[src/rtl/regfile_wb_arbiter_pkg.sv]
// Shared defaults, requester indices and types for the register-file writeback arbiter.
package regfile_wb_arbiter_pkg;

    localparam int unsigned WORDS_DEFAULT = 32;
    localparam int unsigned AW_DEFAULT    = 5;

    localparam int unsigned REQ_ALU  = 0;
    localparam int unsigned REQ_LOAD = 1;
    localparam int unsigned NUM_REQ  = 2;

    typedef struct packed {
        logic [31:0] addr;
        logic [31:0] data;
    } wb_req_t;

    // Mask keeping only the low aw bits of a 32-bit register address.
    function automatic logic [31:0] addr_mask(input int unsigned aw);
        logic [31:0] m;
        m = '0;
        for (int unsigned i = 0; i < 32; i++) begin
            if (i < aw) begin
                m[i] = 1'b1;
            end
        end
        return m;
    endfunction

endpackage

[src/rtl/regfile_wb_arbiter_rr_arb2.sv]
// Two-way round-robin arbiter; the last-grant flop moves only when a grant is issued.
module rr_arb2 (
    input  logic       clk_i,
    input  logic       rst_i,
    input  logic [1:0] req_i,
    output logic [1:0] gnt_o
);

    logic last_q, last_d;

    always_comb begin
        gnt_o = 2'b00;
        unique case (req_i)
            2'b01:   gnt_o = 2'b01;
            2'b10:   gnt_o = 2'b10;
            // Contention: favour whichever side did not win last time.
            2'b11:   gnt_o = last_q ? 2'b01 : 2'b10;
            default: gnt_o = 2'b00;
        endcase
    end

    always_comb begin
        last_d = last_q;
        if (gnt_o[1]) begin
            last_d = 1'b1;
        end else if (gnt_o[0]) begin
            last_d = 1'b0;
        end
    end

    always_ff @(posedge clk_i or posedge rst_i) begin
        if (rst_i) begin
            last_q <= 1'b1;
        end else begin
            last_q <= last_d;
        end
    end

endmodule

[src/rtl/regfile_wb_arbiter.sv]
// Arbitrates ALU and load writebacks onto one register-file write port and tracks
// pending destination registers so issue can stall on unresolved sources.
module regfile_wb_arbiter
    import regfile_wb_arbiter_pkg::*;
#(
    parameter int unsigned WORDS = WORDS_DEFAULT,
    parameter int unsigned AW    = AW_DEFAULT
) (
    input  logic        clk,
    input  logic        reset,
    input  logic        req0_valid,
    output logic        req0_ready,
    input  logic [31:0] req0_addr,
    input  logic [31:0] req0_data,
    input  logic        req1_valid,
    output logic        req1_ready,
    input  logic [31:0] req1_addr,
    input  logic [31:0] req1_data,
    input  logic        iss_valid,
    input  logic [31:0] iss_addr,
    input  logic [31:0] rs0_addr,
    input  logic [31:0] rs1_addr,
    input  logic        flush,
    output logic        stall,
    output logic        write_en,
    output logic [31:0] w0_addr,
    output logic [31:0] w0
);

    localparam logic [31:0] AddrMask = addr_mask(AW);

    logic [NUM_REQ-1:0] req_valid;
    logic [NUM_REQ-1:0] gnt;
    wb_req_t            req_alu;
    wb_req_t            req_load;
    wb_req_t            sel;
    logic               xfer;
    logic               in_range;
    logic               wr;

    logic [WORDS-1:0]   pending_q, pending_d;
    logic               write_en_q, write_en_d;
    logic [31:0]        w0_addr_q, w0_addr_d;
    logic [31:0]        w0_q, w0_d;

    assign req_valid[REQ_ALU]  = req0_valid;
    assign req_valid[REQ_LOAD] = req1_valid;
    assign req_alu             = '{addr: req0_addr, data: req0_data};
    assign req_load            = '{addr: req1_addr, data: req1_data};

    rr_arb2 u_rr_arb2 (
        .clk_i (clk),
        .rst_i (reset),
        .req_i (req_valid),
        .gnt_o (gnt)
    );

    // Gating ready with reset aborts any transfer in the cycle reset rises.
    assign req0_ready = gnt[REQ_ALU] & ~reset;
    assign req1_ready = gnt[REQ_LOAD] & ~reset;

    assign xfer     = (req0_valid & req0_ready) | (req1_valid & req1_ready);
    assign sel      = gnt[REQ_LOAD] ? req_load : req_alu;
    assign in_range = (sel.addr < WORDS);
    assign wr       = xfer & in_range;

    // Ordering gives flush < clear-on-writeback < set-on-issue priority.
    always_comb begin
        pending_d = pending_q;
        if (flush) begin
            pending_d = '0;
        end
        for (int unsigned i = 0; i < WORDS; i++) begin
            if (wr && (sel.addr == i)) begin
                pending_d[i] = 1'b0;
            end
            if (iss_valid && (iss_addr == i)) begin
                pending_d[i] = 1'b1;
            end
        end
    end

    // Out-of-range source addresses never match an index, so they contribute 0.
    always_comb begin
        stall = 1'b0;
        for (int unsigned i = 0; i < WORDS; i++) begin
            if ((rs0_addr == i) || (rs1_addr == i)) begin
                stall = stall | pending_q[i];
            end
        end
    end

    always_comb begin
        write_en_d = wr;
        w0_addr_d  = w0_addr_q;
        w0_d       = w0_q;
        if (wr) begin
            w0_addr_d = sel.addr & AddrMask;
            w0_d      = sel.data;
        end
    end

    always_ff @(posedge clk or posedge reset) begin
        if (reset) begin
            pending_q  <= '0;
            write_en_q <= 1'b0;
            w0_addr_q  <= '0;
            w0_q       <= '0;
        end else begin
            pending_q  <= pending_d;
            write_en_q <= write_en_d;
            w0_addr_q  <= w0_addr_d;
            w0_q       <= w0_d;
        end
    end

    assign write_en = write_en_q;
    assign w0_addr  = w0_addr_q;
    assign w0       = w0_q;

endmodule
[config.mk]
export PLATFORM = asap7
export DESIGN_NAME = regfile_wb_arbiter
export DESIGN_NICKNAME = d
export VERILOG_FILES = /design/src/rtl/regfile_wb_arbiter_pkg.sv /design/src/rtl/regfile_wb_arbiter_rr_arb2.sv /design/src/rtl/regfile_wb_arbiter.sv
export SDC_FILE = /design/constraint.sdc
export NUM_CORES = 1
export LEC_CHECK = 0
export BUFFER_PORTS_ARGS = -buffer_cell BUFx4_ASAP7_75t_R
export CAP_MARGIN = 40
export CORE_ASPECT_RATIO = 0.9
export CORE_MARGIN = 1
export CORE_UTILIZATION = 30
export CORNER = BC
export CTS_BUF_LIST = BUFx4_ASAP7_75t_R
export CTS_CLUSTER_DIAMETER = 50
export DETAILED_ROUTE_END_ITERATION = 8
export HOLD_SLACK_MARGIN = 8.0
export PLACE_DENSITY = 0.61
export SLEW_MARGIN = 25
export SYNTH_ARGS = -nofsm -noshare
export SYNTH_HDL_FRONTEND = slang
export SYNTH_SLANG_ARGS = --single-unit
[constraint.sdc]
# times in ps, capacitances in fF
create_clock -name clk -period 335 [get_ports clk]
set_input_delay 16.75 -clock clk [delete_from_list [all_inputs] [get_ports clk]]
set_output_delay 16.75 -clock clk [all_outputs]
set_load 2 [all_outputs]
After elaboration in Yosys (flattened, before gate mapping)
Cells that the tools add are included.
{"block": "op_classes", "order_cmp": 1, "eq_ne": 127, "muxes": 102, "bitwise_logic": 38, "n_reduce_logical": 133}
{"cell": "equality test 32 x 5 -> 1 bit (second input constant)", "count": 64}
{"cell": "equality test 32 x 4 -> 1 bit (second input constant)", "count": 32}
{"cell": "equality test 32 x 3 -> 1 bit (second input constant)", "count": 16}
{"cell": "equality test 32 x 2 -> 1 bit (second input constant)", "count": 8}
{"cell": "equality test 32 x 1 -> 1 bit (second input constant)", "count": 4}
{"cell": "zero test 32 bit", "count": 4}
{"cell": "2-to-1 mux 1 bit", "count": 98}
{"cell": "nonzero test 3 bit", "count": 32}
{"cell": "logical AND 1 bit", "count": 64}
{"cell": "2-to-1 mux 64 bit", "count": 1}
{"cell": "logical OR 1 bit", "count": 32}
{"cell": "less-than comparator 32 x 6 -> 1 bit (second input constant)", "count": 1}
{"cell": "2-to-1 mux 32 bit", "count": 1}
{"cell": "OR 1 bit", "count": 32}
{"cell": "one-hot mux 2 bit (3 select lines)", "count": 1}
{"cell": "bitwise AND 1 bit", "count": 5}
{"cell": "equality test 2 bit (second input constant)", "count": 2}
{"cell": "equality test 2 x 1 -> 1 bit (second input constant)", "count": 1}
{"cell": "2-to-1 mux 2 bit", "count": 1}
{"cell": "nonzero test 2 bit", "count": 1}
{"cell": "inverter 1 bit", "count": 1}
{"block": "totals", "ff_bits": 71, "in_bits": 230, "out_inout_bits": 68, "elab_cells": 437}

Longest topological paths before layout
Gate-level depths: netlist (run 1).
{"block": "depth", "ltp_word": 65, "depth_mapped": 9, "mapped_depth_nobuf": 8}

Cells and area by module
Synthesis (run 1) repeated with hierarchy kept, for this count alone.
{"block": "unflattened", "cells_unflattened": 671, "area_unflattened_um2": 79.957}
{"module": "regfile_wb_arbiter", "instances": 1, "cells_each": 661, "area_per_inst_um2": 78.878, "seq_area_each_um2": 26.536}
{"module": "rr_arb2", "instances": 1, "cells_each": 10, "area_per_inst_um2": 1.079, "seq_area_each_um2": 0.379}

Least setup slack after synthesis (run 1)
Ideal clock, no wire load.
{"block": "synth_timing", "path_type": "in2out", "from": "input reset", "to": "output req0_ready", "arrival_ps": 243.1, "required_ps": 318.2, "setup_slack_ps": 75.2, "cell_stages": 2, "n_path_buf": 0, "cell_sequence": "INVx1 > OA211x2"}
{"block": "synth_between", "elab_chain_len": 2}
{"element": "start: declaration", "line_no": "regfile_wb_arbiter.sv:10", "text": "input logic reset,"}
{"element": "inverter 1 bit", "line_no": "regfile_wb_arbiter.sv:59", "text": "assign req0_ready = gnt[REQ_ALU] & ~reset;"}
{"element": "bitwise AND 1 bit", "line_no": "regfile_wb_arbiter.sv:59"}
{"element": "end: declaration", "line_no": "regfile_wb_arbiter.sv:12", "text": "output logic req0_ready,"}
Every way passes these cells.

Final worst setup path (run 1)
{"block": "layout_timing", "from": "register u_rr_arb2.last_q", "to": "register pending_q[0]"}
{"block": "layout_between", "elab_chain_len": 9, "word_cells_on_any_way": 15, "classes_between": "1 x order compare; 5 x mux; 6 x bitwise; 3 x reduce/logical"}
{"element": "start: declaration", "line_no": "regfile_wb_arbiter_rr_arb2.sv:9", "text": "logic last_q, last_d;"}
{"element": "start signal: assignment", "line_no": "regfile_wb_arbiter_rr_arb2.sv:35", "text": "last_q <= last_d;"}
{"element": "2-to-1 mux 2 bit *", "line_no": "regfile_wb_arbiter_rr_arb2.sv:17", "text": "2'b11: gnt_o = last_q ? 2'b01 : 2'b10;"}
{"element": "one-hot mux 2 bit (3 select lines) *", "line_no": "regfile_wb_arbiter_rr_arb2.sv:13", "text": "unique case (req_i)"}
{"element": "parallel branches: the longest is 4 deep, another holds less-than comparator 32 x 6 -> 1 bit"}
{"element": "logical AND 1 bit *", "line_no": "regfile_wb_arbiter.sv:74", "text": "if (wr && (sel.addr == i)) begin"}
{"element": "2-to-1 mux 1 bit", "line_no": "regfile_wb_arbiter.sv:74"}
{"element": "2-to-1 mux 1 bit", "line_no": "regfile_wb_arbiter.sv:77", "text": "if (iss_valid && (iss_addr == i)) begin"}
{"element": "end signal: assignment", "line_no": "regfile_wb_arbiter.sv:110", "text": "pending_q <= pending_d;"}
{"element": "end: declaration", "line_no": "regfile_wb_arbiter.sv:41", "text": "logic [WORDS-1:0] pending_q, pending_d;"}
Every way passes the cells marked *.
A chain may end at the register's enable or synchronous reset.

==> results.md, run 1 <==
* Status: finished clean
* R2R Setup Slk at 54 ps
* Synth warn at 1
* Total gr overflow at 0
* First-pass GRT wire length at 3.80 mm
* Worst-Margin Slew at 124 ps
* # fillers at 1472
* Max Slew Vio Count at 0
* Clock sinks at 71
* Post-Syn Area at 81.4 sq um
* Max IR drop VDD at roughly 1.7 mV
* CP Depth at 8
* Largest net degree at the start of global routing at 46
* Antenna diodes at 0
* Core Area at 266 sq um
* Max cap viols at 0
* Crit path max fanout at 38
* Data arrival time of the worst path at 323 ps
* F_max at 3550 MHz
* CTS buffer count at 9
* Number of global-route vias before repair at 7445
* Clock latency at the later pin of the worst-skew pair at ~47 ps
* DRC at 0
* Cell taking the most area after synthesis: DFFASRHQNx1
* CTS clock-pin slew for the worst setup and hold paths at 17 ps
* Final Hold Fails at 0
* Routed vias/inst at 6.76
* Startpoint types: flop
* Fraction of layout cells with a size suffix above 1 at 47.7%
* Layout Skew at 2.15 ps
* M2 wire length at 910 microns
* Clock tree buffer depth at 2
* Post-Place Cells at 1108
* CP max stage delay at 51 ps
* Top post-synthesis cells by area: DFFASRHQNx1 (33%), OR2x2 (7.2%), OR4x1 (6.4%), AO21x1 (6.3%), OA21x2 (5.0%)
* Post-route insts no fill at 1147
* Nets at 1258
* Path type of the worst min-delay path: primary input to async pin
* Final GP Congestion at 0.583
* Count of final setup violators at 0
* Die W at ~19 microns
* Crit end category: flop
* CP required at 377 ps
* Post-DP Area at approximately 110 sq um
* WL M4 at 400 microns
* WL final at 2.49 mm
* CP Class: flop to flop
* DP Wirelength at between 2 and 2.5 mm
* Post-synthesis sequential area ratio at 33.1%
* Post-Syn Area per Cell at 0.120 sq um
* DR iter-0 viols at 177
* R2R depth at 8
* Overall routing resource usage at 8.82%
* Final core occ at a little over two fifths
* Die Ht at about 18 microns
* Fin area at 116 sq um
* #FFs+latches synth at 71
* Minimum clock period after layout at 281 ps
* Avg WL per Cell at 2.17 microns
* Worst path cell trace: INVx1, AO21x1, OR4x1, AO211x2, BUFx3, AOI21x1, AND4x1, OAI22x1
* Multi-input gate area in the final layout at ~46 sq um
* Slew HR at between 60% and 70%
* FF+latch area at 26.9 sq um
* WP buf/inv at 2
* Initial core utilization at 30.6%
* CTS resizes at 0
* DIE AREA at between 300 and 400 sq um
* Wire length on M3 at 1.04 mm
* H-tree depth at 3
* Worst path top cell family by delay: compound AO/OA/AOI/OAI gates
* Power Dens Cells at 4950 mW/mm^2
* RSZ-0062 raised after global routing: no
* Final total power at 0.574 mW
* Setup tns final at 0 ps
* Drt first pass iters at 4
* Post-synth top area share at 33.1%
* I/O pins at 298
* Row count at 57
* CTS tree: done
* Root Driver: BUFx4
* PortBufs at 270
* Leakage at around 69 nW
* Netlist cell types at 36
* Routed Antenna Nets at 0
* Fin crit share at between 80% and 90%
* Area Overhead vs Synth at 42.4%
* Via count at 7758
* CP max stage cell: DFFASRHQNx1
* Post-Syn Instances at 678
==> path summary, 6_finish.rpt <==
| kind | to | start |
|---|---|---|
| worst max register to register | pending_q[0] | u_rr_arb2.last_q |
| max in group asynchronous | w0[27] | reset |
| worst min register to register | w0_addr[3] | w0_addr[3] |
| min in group clk | w0[19] | req0_data[19] |
| worst min-delay path | pending_q[11] | reset |
| worst max-delay path | pending_q[0] | u_rr_arb2.last_q |
==> registers in the layout (all words and copies together) (netlist names) <==
name              cells
pending_q            32
u_rr_arb2.last_q      1
w0_addr               5
w0                   32
write_en              1
==> layout by cell type (no fill, tap or decap), drive strengths merged, types with 8 or more instances in the layout <==
cell / count
AND2: 44
AND3: 9
AO21: 59
AO32: 13
AOI21: 8
BUF: 307
DFFASRHQN: 71
INV: 99
NAND2: 27
NOR2: 19
OA21: 40
OAI21: 23
OAI22: 9
OR2: 67
OR3: 24
OR4: 51
OR5: 13
TIEHI: 71
TIELO: 27
==> synth_stat cells, drive strengths merged <==
master and count:
AND2 44, AND3 9, AND4 7, AND5 7, AO21 59, AO211 1
AO22 2, AO222 1, AO32 13, AO33 2, AOI21 8, AOI211 3
AOI22 4, BUF 55, DFFASRHQN 71, INV 92, NAND2 27, NAND3 1
NOR2 19, NOR3 2, OA21 40, OA211 7, OA22 7, OA222 2
OA33 6, OAI21 23, OAI22 9, OR2 67, OR3 24, OR4 51
OR5 13, TIEHI 1, TIELO 1
==> power breakdown <==
part           internal [mW]  switching [mW]
clock                 0.0740           0.121
sequential             0.176        0.000853
combinational          0.120          0.0821
total                  0.369           0.204
==> what timing repair did <==
item                                   4_1_cts  5_1_grt
hold buffers                                18        5
endpoints found under the hold margin       57        5
setup buffers                                0        0
==> cell families (layout without fill, tap and decap cells) <==
kind of cell           Yosys count  in the layout  synth area share, %
buffers and inverters          147            406                 10.1
DFF                             71             71                 33.1
AOI/OAI and AO/OA              187            187                 25.6
other                            2             98                0.108
and+or+nand+nor                271            271                 31.2
==> per-layer routing <==
| metal | share of wire [%] | up-vias | track usage (%) |
|---|---|---|---|
| M7 | 0 | - | 0 |
| M6 | 0 | 0 | 0 |
| M5 | 5.5 | 0 | 3.36 |
| M4 | 16 | 153 | 6.00 |
| M3 | 42 | 615 | 15.4 |
| M2 | 36 | 4009 | 19.1 |
| M1 | - | 2981 | - |
==> final cells by class <==
| class | instances | area share [%] |
|---|---|---|
| Multi-Input combinational cell | 458 | 39.9 |
| Timing Repair Buffer | 298 | 25.6 |
| Sequential cell | 71 | 23.2 |
| Tie cell | 98 | 3.70 |
| Inverter | 92 | 3.50 |
| Tap cell | 114 | 2.87 |
| Clock buffer | 9 | 0.793 |
| Clock inverter | 7 | 0.428 |
==> per-stage QoR <==
| step | worst slack [ps] | hold WS, ps |
|---|---|---|
| finish | 53.6 | 10.0 |
| global placement | 58.9 | 40.0 |
| floorplan | 75.2 | 21.2 |
| CTS | 54.6 | 8.37 |
| global route | 43.7 | 8.07 |
| detailed placement | 55.8 | 39.4 |
==> worst reg2reg max path: stages (launching register included) <==
cell and delay, ps:
DFFASRHQNx1 51, INVx1 20, AO21x1 28, OR4x1 34, AO211x2 22, BUFx3 33, AOI21x1 51, AND4x1 29
OAI22x1 9
Power figures use the tool's default switching activity.
==> inputs of run 2 (changes only) <==
- PLACE_DENSITY: 0.61 -> 0.63
- clock period: 335 -> 225 ps (I/O delays scaled with it)
==> results.md, run 2 (same netlist as run 1, synthesis figures left out) <==
* Int Pwr at 0.583 mW (+58%)
* Fin Hold WS at 9.59 ps (-0.415 ps)
* WL final at 2.55 mm (+2.4%)
* Clock tree buffer depth at 2 (unchanged)
* Fin area at 123 sq um (+6.3%)
* Final core occ at 46.3% (+2.8 points)
* Reg-to-Reg End: pending_q[18]
* Fin worst setup slack at -26.9 ps (-80.6 ps)
* Via count at 8077 (+4.1%)
* Fin crit share at 112%
* Total gr overflow at 0 (unchanged)
* Largest net degree at the start of global routing at 38 (-17%)
* Area Overhead vs Synth at 51.4%
* Clock sinks at 71 (unchanged)
* I/O pins at 298 (unchanged)
* WL M4 at 407 microns (+1.8%)
* Crit end category: primary output
* PortBufs at 270 (unchanged)
* Row count at 57 (unchanged)
* Count of final setup violators at 1 (+1)
* Failing checks: setup timing
* Drt first pass iters at 4 (unchanged)
* Core Area at 266 sq um (unchanged)
* Max Slew Vio Count at 0 (unchanged)
* CP Class: flop to primary output
* Post-DP Area at 117 sq um (+3.5%)
* DR iter-0 viols at 171 (-3.4%)
* RSZ-0062 raised after global routing: yes
* Wire length on M3 at 1.10 mm (+4.9%)
* Path type of the worst min-delay path: primary input to flop
* Clock latency at the later pin of the worst-skew pair at 47 ps (about the same)
* H-tree depth at 3 (unchanged)
* Sequential share of power at 29.4% (-1.4 points)
* Endpoint, Worst Hold: w0_addr[4]
* F_max at ~4000 MHz
* Hold path start: req0_addr[4]
* Leakage at 77.3 nW (+11%)
* Final Hold Fails at 0 (unchanged)
* CTS clock-pin slew for the worst setup and hold paths at 17 ps (about the same)
* Antenna diodes at 0 (unchanged)
* Clock share of power at 33.5% (-0.5 points)
* Die Ht at 17.6 microns (unchanged)
* Root Driver: BUFx4
* CP required at 214 ps (-163 ps)
* Commonest non-fill, non-tap cell in the layout: BUFx4
* Combinational power share at 37.2% (+2.0 points)
* Initial core utilization at 30.6% (unchanged)
* Layout Skew at 2.21 ps (+0.0619 ps)
* Status: complete, but fails checks
* RR Startpoint: u_rr_arb2.last_q
* Hold depth at 5
* CTS tree: done
* M2 wire length at 926 microns (+1.8%)
* CTS buffer count at 9 (unchanged)
* Switch Pwr at 0.311 mW (+52%)
* Max IR drop VDD at 2.59 mV (+54%)
* Number of global-route vias before repair at 7773 (+4.4%)
* First-pass GRT wire length at 3.87 mm (+2.0%)
* Nets at 1338 (+6.4%)
* Crit path max fanout at 2 (-95%)
* R2R Setup Slk at 0.9 ps (-53 ps)
* Max cap viols at 0 (unchanged)
* Switching part of the total power at 34.8% (-0.80 points)
* Slew HR at 69.4% (+8.1 points)
* Final GP Congestion at 0.592 (+1.5%)
* R2R depth at 9 (+1)
* Minimum clock period after layout at 252 ps
* DRC at 0 (unchanged)
* Most frequent cells in the layout: BUFx4 (280), INVx1 (89), DFFASRHQNx1 (71), TIEHIx1 (71), OR2x2 (67)
* Data arrival time of the worst path at 241 ps (-83 ps)
* Routed Antenna Nets at 0 (unchanged)
* Startpoint types: flop
* Avg WL per Cell at 2.08 microns (-4.3%)
* Power Dens Cells at 7260 mW/mm^2 (+47%)
* Fraction of layout cells with a size suffix above 1 at 51.9% (+4.2 points)
* Worst-Margin Slew at 97.9 ps (-25.8 ps)
* Overall routing resource usage at 8.94% (+0.12 points)
* DIE AREA at 341 sq um (unchanged)
* Routed vias/inst at 6.58 (-2.7%)
* Die W at 19.4 microns (unchanged)
* DP Wirelength at 2.11 mm (+3.2%)
run 2: cell types whose count changed in the layout (fill, tap and decap cells not counted), sizes merged:
cell,previous run,this run
BUF,307,388
INV,99,98
run 2: power by group through the flow:
stage	Sequential [mW]	Combinational (mW)	Clock [mW]
finish	0.263	0.332	0.299
global route	0.262	0.346	0.318
CTS	0.262	0.330	0.304
detailed placement	0.270	0.306	0
global placement	0.270	0.304	0
floorplan	0.271	0.141	0
run 2: worst max path at each step:
stage	depth (start not counted)	slack [ps]	startpoint	endpoint
floorplan	8	2	u_rr_arb2.last_q	pending_q[0]
global placement	10	-17	rs1_addr[7]	stall
detailed placement	10	-15	rs1_addr[7]	stall
CTS	7	-29	pending_q[30]	stall
global route	7	-36	pending_q[30]	stall
finish	7	-27	pending_q[30]	stall
run 2: through the flow:
stage | instances | worst slack (ps) | setup TNS [ps] | total power, mW
after global placement | 1149 | -16.5 | -21.0 | 0.575
after detailed placement | 1149 | -15.3 | -27.5 | 0.576
final | 1227 | -26.9 | -26.9 | 0.894
after CTS | 1224 | -28.6 | -28.6 | 0.896
after global routing | 1227 | -35.8 | -72.8 | 0.926
after floorplan | 774 | 1.90 | 0 | 0.412
run 2: routing by layer:
layer | share of wire, % | track usage (%) | vias up
M4 | 16 | 5.17 | 133
M2 | 36 | 19.5 | 4144
M7 | 0 | 0 | -
M6 | 0 | 0 | 0
M5 | 4.9 | 3.17 | 2
M1 | - | - | 3141
M3 | 43 | 16.4 | 657
run 2: final cells by class:
type                            instances  area (sq um)
Fill cell                            1412           143
Multi-Input combinational cell        458          46.4
Timing Repair Buffer                  378          36.7
Sequential cell                        71          26.9
Tie cell                               98          4.29
Inverter                               92          4.08
Tap cell                              114          3.32
Clock buffer                           10          1.02
Clock inverter                          6         0.452
run 2: critical path: stages (launching register included):
cell         delay, ps
DFFASRHQNx1         47
NOR2x1               9
AO21x1              16
AO33x2              26
OR5x1               26
OR4x1               26
OR4x1               26
BUFx4f              15
run 2: repair_timing:
item | in CTS | in global routing
endpoints found under the setup margin | 4 | 13
hold endpoints to repair | 138 | 3
hold buffers | 59 | 1
gates cloned | 0 | 1
pin swaps | 4 | 21
gates resized for setup | 2 | 8
setup buffers | 0 | 1
==> inputs of run 3 (changes only) <==
- ABC_AREA: not set -> 1
- CORE_UTILIZATION: 30 -> 45
- PLACE_DENSITY: 0.63 -> 0.81
==> results.md, run 3 <==
* Status: complete, but fails checks
* Failing checks: setup timing
* Power Dens Cells at 6850 mW/mm^2 (-5.7%)
* Commonest cells in the netlist: NOR2x1 (295), NAND2x1 (191), INVx1 (102)
* Int Pwr at 0.694 mW (+19%)
* Final GP Congestion at 0.576 (-2.7%)
* Minimum clock period after layout at 233 ps (-18.7 ps)
* RSZ-0062 raised after global routing: yes
* Slew HR at 58.0% (-11 points)
* DR iter-0 viols at 170 (-0.58%)
* Top post-synthesis cells by area: DFFASRHQNx1 (25%), NOR2x1 (24%), NAND2x1 (16%), OAI21x1 (7.3%), NAND3x1 (6.2%)
* Most frequent cells in the layout: NOR2x1 (286), BUFx4 (280), NAND2x1 (191)
* Layout Skew at 3.45 ps (+1.25 ps)
* Overall routing resource usage at 11.1% (+2.2 points)
* Fraction of layout cells with a size suffix above 1 at 36.6% (-15 points)
* Crit end category: flop
* Max IR drop VDD at 3.30 mV (+27%)
* Via count at 9648 (+19%)
* Clock latency at the later pin of the worst-skew pair at 47 ps (about the same)
* Startpoint types: flop
* Data arrival time of the worst path at 267 ps (+26 ps)
* Root Driver: BUFx4
* Drt first pass iters at 3 (-1)
* Antenna diodes at 0 (unchanged)
* Commonest non-fill, non-tap cell in the layout: NOR2x1
* F_max at 4290 MHz (+8.0%)
* Switch Pwr at 0.375 mW (+21%)
* Wire length on M3 at 1.36 mm (+24%)
* CP required at 258 ps (+45 ps)
* Synth warn at 1 (unchanged)
* Die W at 18.3 microns (-5.4%)
* I/O pins at 298 (unchanged)
* WL M4 at 349 microns (-14%)
* Worst-Margin Slew at 134 ps (+36.5 ps)
* Largest net degree at the start of global routing at 49 (+29%)
* CTS clock-pin slew for the worst setup and hold paths at 18 ps (about the same)
* PortBufs at 270 (unchanged)
* RR Startpoint: u_rr_arb2.last_q
* WL final at 2.84 mm (+11%)
* Fin Hold WS at 9.84 ps (+0.249 ps)
* Final core occ at 65.8% (+20 points)
* DP Wirelength at 2.20 mm (+4.3%)
* Synth async-reset ratio at 100% (unchanged)
* Crit path max fanout at 8 (+6)
* Routed vias/inst at 6.12 (-7.0%)
* Combinational power share at 40.4% (+3.2 points)
* Most common flop cell mapped by yosys: DFFASRHQNx1
* Netlist cell types at 23 (-36%)
* CP Class: flop to flop
* CTS buffer count at 9 (unchanged)
* DRC at 0 (unchanged)
* Fin crit share at 104% (-8.3 points)
* Leakage at 97.0 nW (+25%)
* Core Area at 237 sq um (-11%)
* Routed Antenna Nets at 0 (unchanged)
* Nets at 1693 (+27%)
* #FFs+latches synth at 71 (unchanged)
* Post-synth top area share at 25.0% (-8.1 points)
* Final Hold Fails at 0 (unchanged)
* CTS tree: done
* Dpl ws at -5.58 ps (+9.72 ps)
* Sequential share of power at 31.5% (+2.1 points)
* R2R Setup Slk at -8 ps (-9 ps)
* Path type of the worst min-delay path: primary input to flop
* Cell taking the most area after synthesis: DFFASRHQNx1
* Post-Syn Instances at 996 (+47%)
* Post-Syn Area at 108 sq um (+32%)
* Row count at 54 (-5.3%)
* Fin area at 156 sq um (+27%)
* Switching part of the total power at 35.1% (+0.30 points)
* Number of global-route vias before repair at 9527 (+23%)
* Clock tree buffer depth at 2 (unchanged)
* Max cap viols at 0 (unchanged)
* Post-Syn Area per Cell at 0.108 sq um (-9.8%)
* Avg WL per Cell at 1.80 microns (-14%)
* Count of final setup violators at 65 (+64)
* DIE AREA at 305 sq um (-10%)
* Worst setup path start: u_rr_arb2.last_q
* First-pass GRT wire length at 4.50 mm (+16%)
* Die Ht at 16.7 microns (-5.3%)
* Post-DP Area at 141 sq um (+21%)
* Clock sinks at 71 (unchanged)
* Fin worst setup slack at -8.25 ps (+18.7 ps)
* H-tree depth at 3 (unchanged)
* Initial core utilization at 45.5% (+15 points)
* Hold path start: req0_valid
* Total gr overflow at 0 (unchanged)
* Max Slew Vio Count at 0 (unchanged)
* Area Overhead vs Synth at 44.8%
* Post-synthesis sequential area ratio at 25.0% (-8.1 points)
* M2 wire length at 961 microns (+3.8%)
* Clock share of power at 28.1% (-5.4 points)
* Top-count cell post-synth: NOR2x1
[run 3: cell types whose count changed after synthesis, moves of 9 or more]
| cell | delta |
|---|---|
| AO32x1 | -13 |
| OAI22x1 | -9 |
| NAND3x1 | +41 |
| INVx1 | +11 |
| OAI21x1 | +44 |
| OR2x2 | -65 |
| NOR2x1 | +276 |
| OR3x1 | -22 |
| OA21x2 | -39 |
| AO21x1 | +14 |
| OR4x1 | -44 |
| OR5x1 | -13 |
| NAND2x1 | +164 |
| BUFx2 | +15 |
[run 3: cell families (layout without fill, tap and decap cells)]
kind of cell    count (synthesis)  count (layout)  share of synthesized area (%)
simple gates                  603             603                           51.9
buf+inv                       177             553                           9.52
compound gates                143             143                           13.5
flops                          71              71                           25.0
other cells                     2              98                         0.0812
[run 3: final timing paths]
path,to,cells after the start
max in group asynchronous,pending_q[18],6
worst min-delay path,u_rr_arb2.last_q,5
worst max register to register,pending_q[23],11
worst min register to register,pending_q[6],3
min in group asynchronous,pending_q[28],5
worst max-delay path,pending_q[23],11
[run 3: timing repair]
item,in CTS,in global routing
hold buffers,116,1
resized for setup,37,13
endpoints found under the hold margin,76,1
gates cloned,3,0
setup buffers,6,3
pin swaps,14,5
setup endpoints to repair,65,68
[run 3: worst max-delay path, cell delays in order (launching register included)]
cell and delay [ps]:
DFFASRHQNx1 45, INVx1 11, AOI21x1 26, NOR2x1 13
NAND2x1 12, NOR2x1 10, OAI21x1 15, NOR2x2 19
BUFx12f 20, NAND3x2 17, OAI21x1 9, NAND2x1 10
[run 3: power groups by stage]
| stage | Sequential, mW | Combinational (mW) | Clock (mW) |
|---|---|---|---|
| after floorplan | 0.348 | 0.181 | 0 |
| after global placement | 0.347 | 0.345 | 0 |
| after detailed placement | 0.347 | 0.348 | 0 |
| after CTS | 0.337 | 0.422 | 0.300 |
| after global routing | 0.337 | 0.447 | 0.313 |
| final | 0.337 | 0.432 | 0.300 |
[run 3: through the flow]
stage          power [mW]  std cells  setup TNS (ps)
2_1_floorplan       0.528       1092            -208
3_3_place_gp        0.692       1432           -9.22
3_5_place_dp        0.694       1432            -150
4_1_cts              1.06       1572           -95.7
5_1_grt              1.10       1576            -822
6_report             1.07       1576            -306
[run 3: layout make-up]
class,instances,area [sq um]
tie,98,4.29
inverter,103,4.58
clock buffer,10,1.02
timing repair buffer,434,42.2
sequential,71,26.9
clock inverter,6,0.467
tap,108,3.15
fill,1170,80.9
multi-input combinational,746,73.5
[run 3: per-layer routing]
| layer | up-vias | part of all wire (%) | global-route usage (%) |
|---|---|---|---|
| M2 | 4958 | 34 | 23.4 |
| M6 | 0 | 0 | 0 |
| M7 | - | 0 | 0 |
| M5 | 0 | 5.9 | 3.93 |
| M4 | 173 | 12 | 5.04 |
| M3 | 669 | 48 | 22.3 |
| M1 | 3848 | - | - |
